## config.mk

```make
export PLATFORM = ihp-sg13g2
export DESIGN_NAME = bb_pipe_flat
export DESIGN_NICKNAME = d
export VERILOG_FILES = /design/src/rtl/bb_pipe_pkg.sv /design/src/rtl/bb_pipe_if.sv /design/src/rtl/bb_pipe_stage.sv /design/src/rtl/bb_pipe.sv /design/src/flat_wrapper.sv
export SDC_FILE = /design/constraint.sdc
export NUM_CORES = 1
export LEC_CHECK = 0
export ABC_CLOCK_PERIOD_IN_PS = 4200
export BUFFER_PORTS_ARGS = -buffer_cell sg13g2_buf_4
export CAP_MARGIN = 10
export CORE_AREA = 35 35 376 209
export DETAILED_ROUTE_END_ITERATION = 6
export DIE_AREA = 0 0 411 244
export PLACE_DENSITY = 0.74
export SETUP_SLACK_MARGIN = 0.5
export SLEW_MARGIN = 20
export SYNTH_ARGS = -nofsm -noshare
export SYNTH_HDL_FRONTEND = slang
export SYNTH_HIERARCHICAL = 1
export SYNTH_SLANG_ARGS = --single-unit
```

## constraint.sdc

```tcl
create_clock -name clk -period 4.2 [get_ports clk]
set_input_delay 0.84 -clock clk [delete_from_list [all_inputs] [get_ports clk]]
set_output_delay 0.84 -clock clk [all_outputs]
set_load 0.02 [all_outputs]
```

## src/rtl/bb_pipe_pkg.sv

```systemverilog
// rtl/bb_pipe_pkg.sv - mode type, widths and word transform shared by bb_pipe
package bb_pkg;

  localparam int MODE_W  = 2;
  localparam int COUNT_W = 16;
  localparam int MAX_W   = 64;

  typedef enum logic [MODE_W-1:0] {
    PASS = 2'd0,
    INV  = 2'd1,
    INC  = 2'd2,
    ACC  = 2'd3
  } mode_e;

  // Computed at MAX_W bits; truncating the result to a narrower WIDTH keeps
  // inversion, increment wrap and accumulate wrap exact for that width.
  function automatic logic [MAX_W-1:0] bb_transform(
    input mode_e            mode,
    input logic [MAX_W-1:0] din,
    input logic [MAX_W-1:0] acc
  );
    logic [MAX_W-1:0] r;
    case (mode)
      PASS:    r = din;
      INV:     r = ~din;
      INC:     r = din + MAX_W'(1);
      default: r = acc + din;
    endcase
    return r;
  endfunction

endpackage

```

## src/rtl/bb_pipe_if.sv

```systemverilog
// rtl/bb_pipe_if.sv - stream, config and counter-read signals of bb_pipe
interface bb_pipe_if #(
  parameter int WIDTH    = 32,
  parameter int CHANNELS = 4
);
  import bb_pkg::*;

  localparam int CHAN_W = $clog2(CHANNELS);

  logic               io_in_valid;
  logic               io_in_ready;
  logic [WIDTH-1:0]   io_in_bits;
  logic [CHAN_W-1:0]  io_in_chan;
  logic               io_out_valid;
  logic               io_out_ready;
  logic [WIDTH-1:0]   io_out_bits;
  logic [CHAN_W-1:0]  io_out_chan;
  logic               io_cfg_we;
  logic [CHAN_W-1:0]  io_cfg_chan;
  logic [MODE_W-1:0]  io_cfg_mode;
  logic [CHAN_W-1:0]  io_cnt_chan;
  logic [COUNT_W-1:0] io_cnt;

  modport master (
    output io_in_valid, io_in_bits, io_in_chan, io_out_ready,
           io_cfg_we, io_cfg_chan, io_cfg_mode, io_cnt_chan,
    input  io_in_ready, io_out_valid, io_out_bits, io_out_chan, io_cnt
  );

  modport slave (
    input  io_in_valid, io_in_bits, io_in_chan, io_out_ready,
           io_cfg_we, io_cfg_chan, io_cfg_mode, io_cnt_chan,
    output io_in_ready, io_out_valid, io_out_bits, io_out_chan, io_cnt
  );

endinterface

```

## src/rtl/bb_pipe_stage.sv

```systemverilog
// rtl/bb_pipe_stage.sv - one pipeline register (valid, bits, chan) of bb_pipe
module bb_stage #(
  parameter int WIDTH  = 32,
  parameter int CHAN_W = 2
) (
  input  logic              clk,
  input  logic              reset,
  input  logic              en,
  input  logic              in_valid,
  input  logic [WIDTH-1:0]  in_bits,
  input  logic [CHAN_W-1:0] in_chan,
  output logic              out_valid,
  output logic [WIDTH-1:0]  out_bits,
  output logic [CHAN_W-1:0] out_chan
);

  always_ff @(posedge clk) begin
    if (reset) begin
      out_valid <= 1'b0;
      out_bits  <= '0;
      out_chan  <= '0;
    end else if (en) begin
      out_valid <= in_valid;
      out_bits  <= in_bits;
      out_chan  <= in_chan;
    end
  end

endmodule

```

## src/rtl/bb_pipe.sv

```systemverilog
// rtl/bb_pipe.sv - multi-channel transform pipeline with global stall and per-channel counters
// Define BB_RAND_INVALID_EN (non-synthesis builds) to drive random data while io_out_valid=0.
module bb_pipe
  import bb_pkg::*;
#(
  parameter int WIDTH    = 32,
  parameter int DEPTH    = 2,
  parameter int CHANNELS = 4
) (
  input logic     clk,
  input logic     reset,
  bb_pipe_if.slave bus
);

  localparam int CHAN_W = $clog2(CHANNELS);
  // Per-channel state is sized to every encodable tag so lookups never go out
  // of bounds; slots at or above CHANNELS are never written.
  localparam int NSLOT = 1 << CHAN_W;

  mode_e              mode_q [NSLOT];
  logic [WIDTH-1:0]   acc_q  [NSLOT];
  logic [COUNT_W-1:0] cnt_q  [NSLOT];

  logic [DEPTH:0]             st_valid;
  logic [DEPTH:0][WIDTH-1:0]  st_bits;
  logic [DEPTH:0][CHAN_W-1:0] st_chan;

  logic             advance;
  logic             accept;
  logic             in_ok;
  logic             cfg_ok;
  logic             cnt_ok;
  mode_e            in_mode;
  logic [WIDTH-1:0] in_acc;
  logic [WIDTH-1:0] xf_bits;

  assign in_ok  = {1'b0, bus.io_in_chan}  < (CHAN_W+1)'(CHANNELS);
  assign cfg_ok = {1'b0, bus.io_cfg_chan} < (CHAN_W+1)'(CHANNELS);
  assign cnt_ok = {1'b0, bus.io_cnt_chan} < (CHAN_W+1)'(CHANNELS);

  assign advance         = ~st_valid[DEPTH] | bus.io_out_ready;
  assign bus.io_in_ready = advance;
  assign accept          = bus.io_in_valid & advance;

  assign in_mode = in_ok ? mode_q[bus.io_in_chan] : PASS;
  assign in_acc  = in_ok ? acc_q[bus.io_in_chan]  : '0;
  assign xf_bits = WIDTH'(bb_transform(in_mode, MAX_W'(bus.io_in_bits), MAX_W'(in_acc)));

  assign st_valid[0] = bus.io_in_valid;
  assign st_bits[0]  = xf_bits;
  assign st_chan[0]  = bus.io_in_chan;

  for (genvar i = 0; i < DEPTH; i++) begin : g_stage
    bb_stage #(
      .WIDTH  (WIDTH),
      .CHAN_W (CHAN_W)
    ) u_stage (
      .clk       (clk),
      .reset     (reset),
      .en        (advance),
      .in_valid  (st_valid[i]),
      .in_bits   (st_bits[i]),
      .in_chan   (st_chan[i]),
      .out_valid (st_valid[i+1]),
      .out_bits  (st_bits[i+1]),
      .out_chan  (st_chan[i+1])
    );
  end

  // The config write is applied after the accumulate update so its clear wins.
  always_ff @(posedge clk) begin
    if (reset) begin
      for (int i = 0; i < NSLOT; i++) begin
        mode_q[i] <= PASS;
        acc_q[i]  <= '0;
        cnt_q[i]  <= '0;
      end
    end else begin
      if (accept && in_ok) begin
        if (cnt_q[bus.io_in_chan] != '1) begin
          cnt_q[bus.io_in_chan] <= cnt_q[bus.io_in_chan] + COUNT_W'(1);
        end
        if (in_mode == ACC) begin
          acc_q[bus.io_in_chan] <= xf_bits;
        end
      end
      if (bus.io_cfg_we && cfg_ok) begin
        mode_q[bus.io_cfg_chan] <= mode_e'(bus.io_cfg_mode);
        acc_q[bus.io_cfg_chan]  <= '0;
      end
    end
  end

  assign bus.io_cnt       = cnt_ok ? cnt_q[bus.io_cnt_chan] : '0;
  assign bus.io_out_valid = st_valid[DEPTH];
  assign bus.io_out_chan  = st_chan[DEPTH];

`ifdef BB_RAND_INVALID_EN
`ifndef SYNTHESIS
  assign bus.io_out_bits = st_valid[DEPTH] ? st_bits[DEPTH] : WIDTH'({1{$random}});
`else
  assign bus.io_out_bits = st_valid[DEPTH] ? st_bits[DEPTH] : '0;
`endif
`else
  assign bus.io_out_bits = st_valid[DEPTH] ? st_bits[DEPTH] : '0;
`endif

endmodule

```

## src/flat_wrapper.sv

```systemverilog
// flat-port wrapper written by rule: the top's interface ports become plain ports
module bb_pipe_flat import bb_pkg::*;
#(
  parameter int WIDTH    = 32,
  parameter int DEPTH    = 2,
  parameter int CHANNELS = 4
)
  (clk, reset, bus_io_in_valid, bus_io_in_bits, bus_io_in_chan, bus_io_out_ready, bus_io_cfg_we, bus_io_cfg_chan, bus_io_cfg_mode, bus_io_cnt_chan, bus_io_in_ready, bus_io_out_valid, bus_io_out_bits, bus_io_out_chan, bus_io_cnt);
  bb_pipe_if #(.WIDTH(WIDTH), .CHANNELS(CHANNELS)) bus_i ();
  input logic clk;
  input logic reset;
  input wire logic [$bits(bus_i.io_in_valid)-1:0] bus_io_in_valid;
  input wire logic [$bits(bus_i.io_in_bits)-1:0] bus_io_in_bits;
  input wire logic [$bits(bus_i.io_in_chan)-1:0] bus_io_in_chan;
  input wire logic [$bits(bus_i.io_out_ready)-1:0] bus_io_out_ready;
  input wire logic [$bits(bus_i.io_cfg_we)-1:0] bus_io_cfg_we;
  input wire logic [$bits(bus_i.io_cfg_chan)-1:0] bus_io_cfg_chan;
  input wire logic [$bits(bus_i.io_cfg_mode)-1:0] bus_io_cfg_mode;
  input wire logic [$bits(bus_i.io_cnt_chan)-1:0] bus_io_cnt_chan;
  output wire logic [$bits(bus_i.io_in_ready)-1:0] bus_io_in_ready;
  output wire logic [$bits(bus_i.io_out_valid)-1:0] bus_io_out_valid;
  output wire logic [$bits(bus_i.io_out_bits)-1:0] bus_io_out_bits;
  output wire logic [$bits(bus_i.io_out_chan)-1:0] bus_io_out_chan;
  output wire logic [$bits(bus_i.io_cnt)-1:0] bus_io_cnt;
  assign bus_i.io_in_valid = bus_io_in_valid;
  assign bus_i.io_in_bits = bus_io_in_bits;
  assign bus_i.io_in_chan = bus_io_in_chan;
  assign bus_i.io_out_ready = bus_io_out_ready;
  assign bus_i.io_cfg_we = bus_io_cfg_we;
  assign bus_i.io_cfg_chan = bus_io_cfg_chan;
  assign bus_i.io_cfg_mode = bus_io_cfg_mode;
  assign bus_i.io_cnt_chan = bus_io_cnt_chan;
  assign bus_io_in_ready = bus_i.io_in_ready;
  assign bus_io_out_valid = bus_i.io_out_valid;
  assign bus_io_out_bits = bus_i.io_out_bits;
  assign bus_io_out_chan = bus_i.io_out_chan;
  assign bus_io_cnt = bus_i.io_cnt;
  bb_pipe #(.WIDTH(WIDTH), .DEPTH(DEPTH), .CHANNELS(CHANNELS)) u_core (.clk(clk), .reset(reset), .bus(bus_i));
endmodule
```

==> results of run 1 <==
-- area by class of cell --
cell class	count	area share, %
flip-flops and latches	270	36.9
repair buffers	287	8.03
clock buffers	49	6.20
clock inverters	1	0.0202
tie cells	270	5.47
inverters	62	0.941
multi-input cells	1328	42.4
-- worst max-delay path by stage --
stage | depth (start not counted) | slack [ns] | from | endpoint
6_report | 21 | 0.58 | bus_io_in_chan[1] | u_core/g_stage[0].u_stage/out_bits[31]
5_1_grt | 22 | 0.48 | bus_io_in_chan[1] | u_core/g_stage[0].u_stage/out_bits[31]
4_1_cts | 19 | 0.51 | bus_io_in_chan[0] | u_core/cnt_q[2][3]
3_5_place_dp | 18 | 0.17 | bus_io_in_chan[0] | u_core/cnt_q[3][12]
3_3_place_gp | 17 | 0.22 | bus_io_in_chan[0] | u_core/cnt_q[0][7]
2_1_floorplan | 23 | 0.79 | bus_io_in_chan[0] | u_core/g_stage[0].u_stage/out_bits[30]
-- worst max-delay path, cell delays in order --
cell and delay (ns):
buf_4 0.12, buf_2 0.14, mux4_1 0.22, nand2b_2 0.09, buf_2 0.13, buf_1 0.22, and2_1 0.17, nand2_1 0.13
nor4_1 0.18, nand2b_1 0.15, a21oi_1 0.05, nand2b_1 0.09, a21o_1 0.15, a221oi_1 0.26, nor4_2 0.10, or2_1 0.14
mux2_1 0.15, o21ai_1 0.12, xnor2_1 0.14, nand2_1 0.10, a21oi_2 0.06
-- cell families after synthesis --
logic type	Yosys count	share of synthesized area (%)
xor+xnor	56	2.61
other cells	3	0.0700
mux	122	11.3
compound gates	395	13.5
flops	270	42.5
buf+inv	269	8.67
simple gates	755	21.3
-- registers in the layout, indices dropped and copies added (netlist names) --
name	count
u_core/cnt_q	64
u_core/acc_q	128
u_core/g_stage.u_stage/out_valid	2
u_core/g_stage.u_stage/out_bits	64
u_core/mode_q	8
u_core/g_stage.u_stage/out_chan	4
-- stage by stage --
| step | instance area (um2) | power, mW | instances | hold slack, ns |
|---|---|---|---|---|
| floorplan | 33100 | 3.92 | 2137 | 0.262 |
| global placement | 33400 | 4.02 | 2205 | 0.271 |
| detailed placement | 33400 | 4.03 | 2205 | 0.277 |
| CTS | 35700 | 6.55 | 2255 | 0.284 |
| global route | 35900 | 6.69 | 2267 | 0.301 |
| finish | 35900 | 6.54 | 2267 | 0.281 |
-- power by group --
group / switching, mW / internal, mW / total, mW
Clock: 0.829 / 1.70 / 2.53
Sequential: 0.0184 / 3.54 / 3.56
Combinational: 0.260 / 0.193 / 0.452
-- placed cells by master (no fill, tap or decap), types with 66 or more instances in the layout --
cell type	n
buf_4	101
mux4_1	66
nand3_1	67
and2_1	77
nand2b_1	94
nor2_1	84
tiehi	270
nand2_1	237
a21oi_2	73
dfrbpq_1	270
buf_1	167
a21oi_1	94
o21ai_1	155
-- repair_timing --
item,CTS,global route
resized for setup,3,25
setup endpoints to repair,19,108
pin swaps,0,3
setup buffers,0,12
-- routing by layer --
layer	track usage, %	vias to the layer above	wire length, um
Metal1	-	7198	-
Metal2	18.9	6329	31900
Metal3	14.5	353	31100
Metal4	0.110	4	2160
Metal5	0	-	55
==> summary.md, run 1 <==
| Metric | Value |
|---|---|
| Synthesized area | `31100 um2` |
| Pwr dens | `182 nW/um2` |
| Detailed Place HPWL | `51100 um` |
| Final period utilization | `86.3%` |
| Area of the core | `58000 um2` |
| CP max FO | `8` |
| Max-slew violations | `0` |
| Post-route DRC | `0` |
| DIE HEIGHT | `244 um` |
| Sequential-to-total area share from yosys stat | `42.5%` |
| Worst skew pair latency | `0.27 ns` |
| Hold depth | `2` |
| Die Area | `100000 um2` |
| Die W | `411 um` |
| GRT Overall Usage | `8.26%` |
| Clock buffer count from CTS | `43` |
| Synth Flop Type | `dfrbpq_1` |
| Startpoint Class | `primary input` |
| Max-fanout violation count | `0` |
| LEAKAGE | `1600 nW` |
| Post-route clock skew | `0.00546 ns` |
| Share of cells above drive strength 1 | `11.6%` |
| Cells after Synth | `1870` |
| Initial DRT Pass Iterations | `5` |
| CP Data Arrival Time | `3.77 ns` |
| Initial DRC count | `697` |
| TritonCTS clock tree | `done` |
| Yosys cell types | `39` |
| # rows | `45` |
| Area Growth Syn to Fin | `15.2%` |
| R2r setup slk | `1.16 ns` |
| N_taps | `0` |
| Sink Count | `270` |
| Critical path endpoint category | `flop` |
| Fmax | `0.276 GHz` |
| Final worst path period need | `3.62 ns` |
| Global route total overflow | `0` |
| Measured slew at the worst slew-check pin | `0.468 ns` |
| RSZ-0062 raised after global routing | `false` |
| Count of final setup violators | `0` |
| Pre-CTS WS | `0.169 ns` |
| CTS Buffer Depth | `3` |
| Synth Warn # | `6` |
| Crit Path Category | `in2reg` |
| Drt total wl | `65200 um` |
| Sequential cell area | `13200 um2` |
| Final-report hold violation count | `0` |
| Slew headroom | `81.3%` |
| Final Wtd Congestion | `0.492` |
| R2R cell count | `19` |
| Clock tree root driver cell | `buf_16` |
| Hold Path End | `u_core/acc_q[2][17]` |
| ANT cells | `0` |
| Port Buffers | `96` |
| R2R Path End | `u_core/g_stage[0].u_stage/out_bits[31]` |
| Layout net count | `2307` |
| Via count | `13900` |
| Util after Layout | `61.8%` |
| Hold Path Class | `reg2reg` |
| Worst Slack Setup Final | `0.575 ns` |
| # hold bufs at CTS | `0` |
| Worst-path clk slew | `0.02 ns` |
| Synth cell count leaders | `270 x dfrbpq_1, 240 x nand2_1, 155 x o21ai_1` |
| Fin Setup TNS | `0 ns` |
| Initial Util | `53.7%` |
| Synth area leader | `dfrbpq_1` |
| First-pass GRT wire length | `99100 um` |
| Fillcell total | `2923` |
| Vias per cell | `6.12` |
| Peak VDD IR | `4.13 mV` |
| Outcome | `finished clean` |
| Top-count cell post-synth | `dfrbpq_1` |
| Area of the multi-input gates | `15200 um2` |
| Remaining antenna violation count after routing | `0` |
| Max cap viols | `0` |
| Top cell type's share of synthesized area | `42.5%` |
| Avg Cell Area, Syn | `16.6 um2` |
| Worst EP required | `4.34 ns` |
| Largest net degree at the start of global routing | `9` |
| Startpoint of the worst hold path | `u_core/acc_q[2][17]` |
| Vias in the first global route | `14100` |
| Initial antenna violation count | `0` |
| Htree depth | `3` |
| DR WL/cell | `28.8 um` |
| Num ports | `97` |
| Yosys reg bits | `270` |
| Worst R2R Start | `u_core/mode_q[3][0]` |
| Main area contributors after synthesis | `dfrbpq_1 43%, mux4_1 8.1%, nand2_1 5.6%` |
Note: power is estimated with default switching activity, not from simulation.
==> run 2, diff against run 1 <==
--- a/config.mk
+++ b/config.mk
@@ -5,12 +5,13 @@
 export SDC_FILE = /design/constraint.sdc
 export NUM_CORES = 1
 export LEC_CHECK = 0
-export ABC_CLOCK_PERIOD_IN_PS = 4200
+export ABC_AREA = 1
+export ABC_CLOCK_PERIOD_IN_PS = 4070
 export BUFFER_PORTS_ARGS = -buffer_cell sg13g2_buf_4
 export CAP_MARGIN = 10
-export CORE_AREA = 35 35 376 209
+export CORE_AREA = 35 35 375 209
 export DETAILED_ROUTE_END_ITERATION = 6
-export DIE_AREA = 0 0 411 244
+export DIE_AREA = 0 0 410 244
 export PLACE_DENSITY = 0.74
 export SETUP_SLACK_MARGIN = 0.5
 export SLEW_MARGIN = 20
==> constraint.sdc (replaced) <==
create_clock -name clk -period 4.07 [get_ports clk]
set_input_delay 0.814 -clock clk [delete_from_list [all_inputs] [get_ports clk]]
set_output_delay 0.814 -clock clk [all_outputs]
set_load 0.02 [all_outputs]
==> run 2 against run 1 <==
The flow now finishes with violations (negative setup slack). Worst setup slack lost 1.4 ns. Die area shrank 0.24%. Count of clock-buffer cells in the layout is the same.
==> summary.md, run 2 <==
| Metric | Value |
|---|---|
| Outcome | `complete, but fails checks` |
| Failing checks | `negative setup slack` |
| Largest register FFs | `128 (unchanged)` |
| Slew headroom | `67.9% (-13 points)` |
| Die W | `410 um (-0.24%)` |
| Synthesized area | `30900 um2 (-0.71%)` |
| Synth Warn # | `6 (unchanged)` |
| Worst-path clk slew | `0.03 ns (about the same)` |
| # hold bufs at CTS | `0 (unchanged)` |
| Die Area | `100000 um2 (-0.24%)` |
| Final period utilization | `120%` |
| Biggest register | `u_core/acc_q` |
| Post-route DRC | `0 (unchanged)` |
| R2R cell count | `54 (+35)` |
| Critical path endpoint category | `flop` |
| Post-synthesis xor/xnor area fraction | `0.141% (-2.5 points)` |
| Post-route clock skew | `0.00903 ns (+0.00357 ns)` |
| Worst EP required | `4.21 ns (-0.13 ns)` |
| Wire length on Metal2 | `41100 um (+29%)` |
| Synth area leader | `dfrbpq_1` |
| Pwr dens | `179 nW/um2 (-1.8%)` |
| Slowest stage delay, CP | `0.16 ns (-0.10 ns)` |
| Hold Path End | `u_core/mode_q[1][1]` |
| Max-slew violations | `0 (unchanged)` |
| Top-count cell post-synth | `nand2_1` |
| Sink Count | `270 (unchanged)` |
| Yosys cell types | `34 (-13%)` |
| Final instance area | `42100 um2 (+18%)` |
| Clock tree root driver cell | `buf_16` |
| Port Buffers | `96 (unchanged)` |
| Count of final setup violators | `100 (+100)` |
| Num ports | `97 (unchanged)` |
| Area of the core | `57800 um2 (-0.28%)` |
| TritonCTS clock tree | `done` |
| Total Power | `7.55 mW (+15%)` |
| Share of cells above drive strength 1 | `23.2% (+12 points)` |
| Biggest regs | `u_core/acc_q x128, u_core/cnt_q x64, u_core/g_stage.u_stage/out_bits x64` |
| Crit Path Category | `in2reg` |
| Post-synthesis compound-gate area fraction | `15.8% (+2.3 points)` |
| Pre-CTS WS | `-0.493 ns (-0.661 ns)` |
| R2R Path End | `u_core/acc_q[3][3]` |
| Metal4 WL post-DR | `12700 um (+490%)` |
| Initial DRC count | `1772 (+150%)` |
| Peak VDD IR | `13.1 mV (+220%)` |
| DR top layer | `Metal5` |
| Largest net degree at the start of global routing | `9 (unchanged)` |
| Layout net count | `3405 (+48%)` |
| Max-fanout violation count | `0 (unchanged)` |
| RSZ-0062 raised after global routing | `true` |
| Final worst path period need | `4.89 ns` |
| Via count | `20000 (+44%)` |
| DR WL/cell | `27.4 um (-4.9%)` |
| CP Data Arrival Time | `5.03 ns (+1.26 ns)` |
| # rows | `45 (unchanged)` |
| Vias per cell | `5.94 (-3.1%)` |
| Hold depth | `2 (unchanged)` |
| Final-report hold violation count | `0 (unchanged)` |
| Cells after Synth | `2372 (+27%)` |
| Initial antenna violation count | `0 (unchanged)` |
| Startpoint Class | `primary input` |
| Max cap viols | `0 (unchanged)` |
| Worst Slack Setup Final | `-0.815 ns (-1.39 ns)` |
| Worst R2R Start | `u_core/mode_q[0][0]` |
| Fmax | `0.205 GHz` |
| Post-synthesis mux area share | `0.0587% (-11 points)` |
| Hold Path Class | `reg2reg` |
| N_taps | `0 (unchanged)` |
| Synth cell count leaders | `693 x nand2_1, 295 x inv_1, 270 x dfrbpq_1` |
| Measured slew at the worst slew-check pin | `0.805 ns (+0.337 ns)` |
| Crit-path most repeated cell | `buf_1` |
| R2r setup slk | `-0.40 ns (-1.56 ns)` |
| Area after DPL | `34500 um2 (+3.3%)` |
| Final Wtd Congestion | `0.486 (-1.2%)` |
| Detailed Place HPWL | `55300 um (+8.1%)` |
| Most common cell after layout, fill and taps aside | `buf_1` |
| Metal3 Routed Length | `37600 um (+21%)` |
| Most frequent cells in the layout | `551 x buf_1, 546 x nand2_1, 270 x dfrbpq_1, 270 x tiehi, 267 x inv_1` |
| Simple-gate share of the synthesized area | `28.7% (+7.5 points)` |
| Drt total wl | `92100 um (+41%)` |
| Area Growth Syn to Fin | `36.4%` |
| CP max FO | `8 (unchanged)` |
| Worst skew pair latency | `0.28 ns (about the same)` |
| Inst Count DP | `2872 (+30%)` |
| Top cell type's share of synthesized area | `42.8% (+0.30 points)` |
| Critical-path top delay cell | `buf_2` |
| Main area contributors after synthesis | `dfrbpq_1 43%, nand2_1 16%, o21ai_1 7.8%` |
| Initial Util | `53.4% (-0.23 points)` |
| Remaining antenna violation count after routing | `0 (unchanged)` |
| Startpoint of the worst hold path | `u_core/mode_q[1][1]` |
| Avg Cell Area, Syn | `13.0 um2 (-22%)` |
| Fillcell total | `2462 (-16%)` |
| ANT cells | `0 (unchanged)` |
| Initial DRT Pass Iterations | `7 (+2)` |
| Largest family of logic cells by synthesized area | `simple AND/OR/NAND/NOR gates` |
| First-pass GRT wire length | `126000 um (+27%)` |
| LEAKAGE | `1320 nW (-17%)` |
| Yosys reg bits | `270 (unchanged)` |
| Sequential-to-total area share from yosys stat | `42.8% (+0.30 points)` |
| Global route total overflow | `0 (unchanged)` |
| Vias in the first global route | `18600 (+32%)` |
| GRT Overall Usage | `10.6% (+2.3 points)` |
| Htree depth | `3 (unchanged)` |
| DIE HEIGHT | `244 um (unchanged)` |
| Clock buffer count from CTS | `43 (unchanged)` |
| Synth Flop Type | `dfrbpq_1` |
| Finished Layout Cells | `3365 (+48%)` |
| CTS Buffer Depth | `3 (unchanged)` |
[run 2: cell count changes after synthesis, moves of 55 or more]
cell	change
nand2_2	+93
mux2_1	-55
a21oi_2	-68
inv_1	+233
o21ai_1	+110
nand2_1	+453
and2_1	-76
nor2b_2	+59
nand2b_1	-77
mux4_1	-66
a21oi_1	+146
[run 2: worst max-delay path by stage]
| stage | startpoint | end | depth (start not counted) | slack [ns] |
|---|---|---|---|---|
| 2_1_floorplan | bus_io_in_chan[0] | u_core/g_stage[0].u_stage/out_bits[30] | 46 | 0.15 |
| 3_3_place_gp | bus_io_in_chan[0] | u_core/acc_q[2][30] | 44 | -0.27 |
| 3_5_place_dp | bus_io_in_chan[0] | u_core/acc_q[1][28] | 41 | -0.49 |
| 4_1_cts | bus_io_in_chan[0] | u_core/acc_q[1][30] | 44 | -0.07 |
| 5_1_grt | bus_io_in_chan[0] | u_core/g_stage[0].u_stage/out_bits[27] | 50 | -1.03 |
| 6_report | bus_io_in_chan[0] | u_core/acc_q[3][3] | 55 | -0.82 |
[run 2: final cells by class]
type	instances	area, um2	share of cell area (%)
timing repair buffer	840	8040	19.1
clock inverter	1	7.26	0.0172
sequential	270	13200	31.4
clock buffer	49	2220	5.28
inverter	303	1820	4.32
multi-input combinational	1632	14900	35.3
tie	270	1960	4.65
[run 2: cell families (layout without fill, tap and decap cells)]
family,Yosys count,in the layout
AO/OA/AOI/OAI,532,532
XOR/XNOR,3,3
buffers and inverters,467,1193
flip-flops,270,270
multiplexers,1,1
other,3,270
AND/OR/NAND/NOR,1096,1096
[run 2: repair_timing]
action,CTS,global route
setup buffers,362,81
setup endpoints to repair,125,183
gates resized for setup,112,356
gates cloned,0,0
pin swaps,51,62
[run 2: critical path: cells and delay by family]
kind,cells,cell delay [ns]
buffers and inverters,41,3.16
AO/OA/AOI/OAI,3,0.34
AND/OR/NAND/NOR,11,0.70
[run 2: per-stage QoR]
stage	hold WS, ns	TNS, ns	utilization, %
floorplan	0.273	0	-
global placement	0.290	-7.62	59.7
detailed placement	0.292	-20.39	59.7
CTS	0.299	-1.11	69.0
global route	0.309	-78.65	72.9
finish	0.295	-61.36	72.9
[run 2: where the power goes]
group          switching [mW]  internal [mW]
sequential             0.0336           3.71
combinational           0.690          0.487
clock                   0.883           1.75
total                    1.61           5.94
[run 2: layer usage]
layer | vias to the layer above | GRT usage [%]
Metal5 | - | 0.112
Metal4 | 75 | 1.74
Metal2 | 8903 | 24.3
Metal1 | 9301 | -
Metal3 | 1698 | 16.9
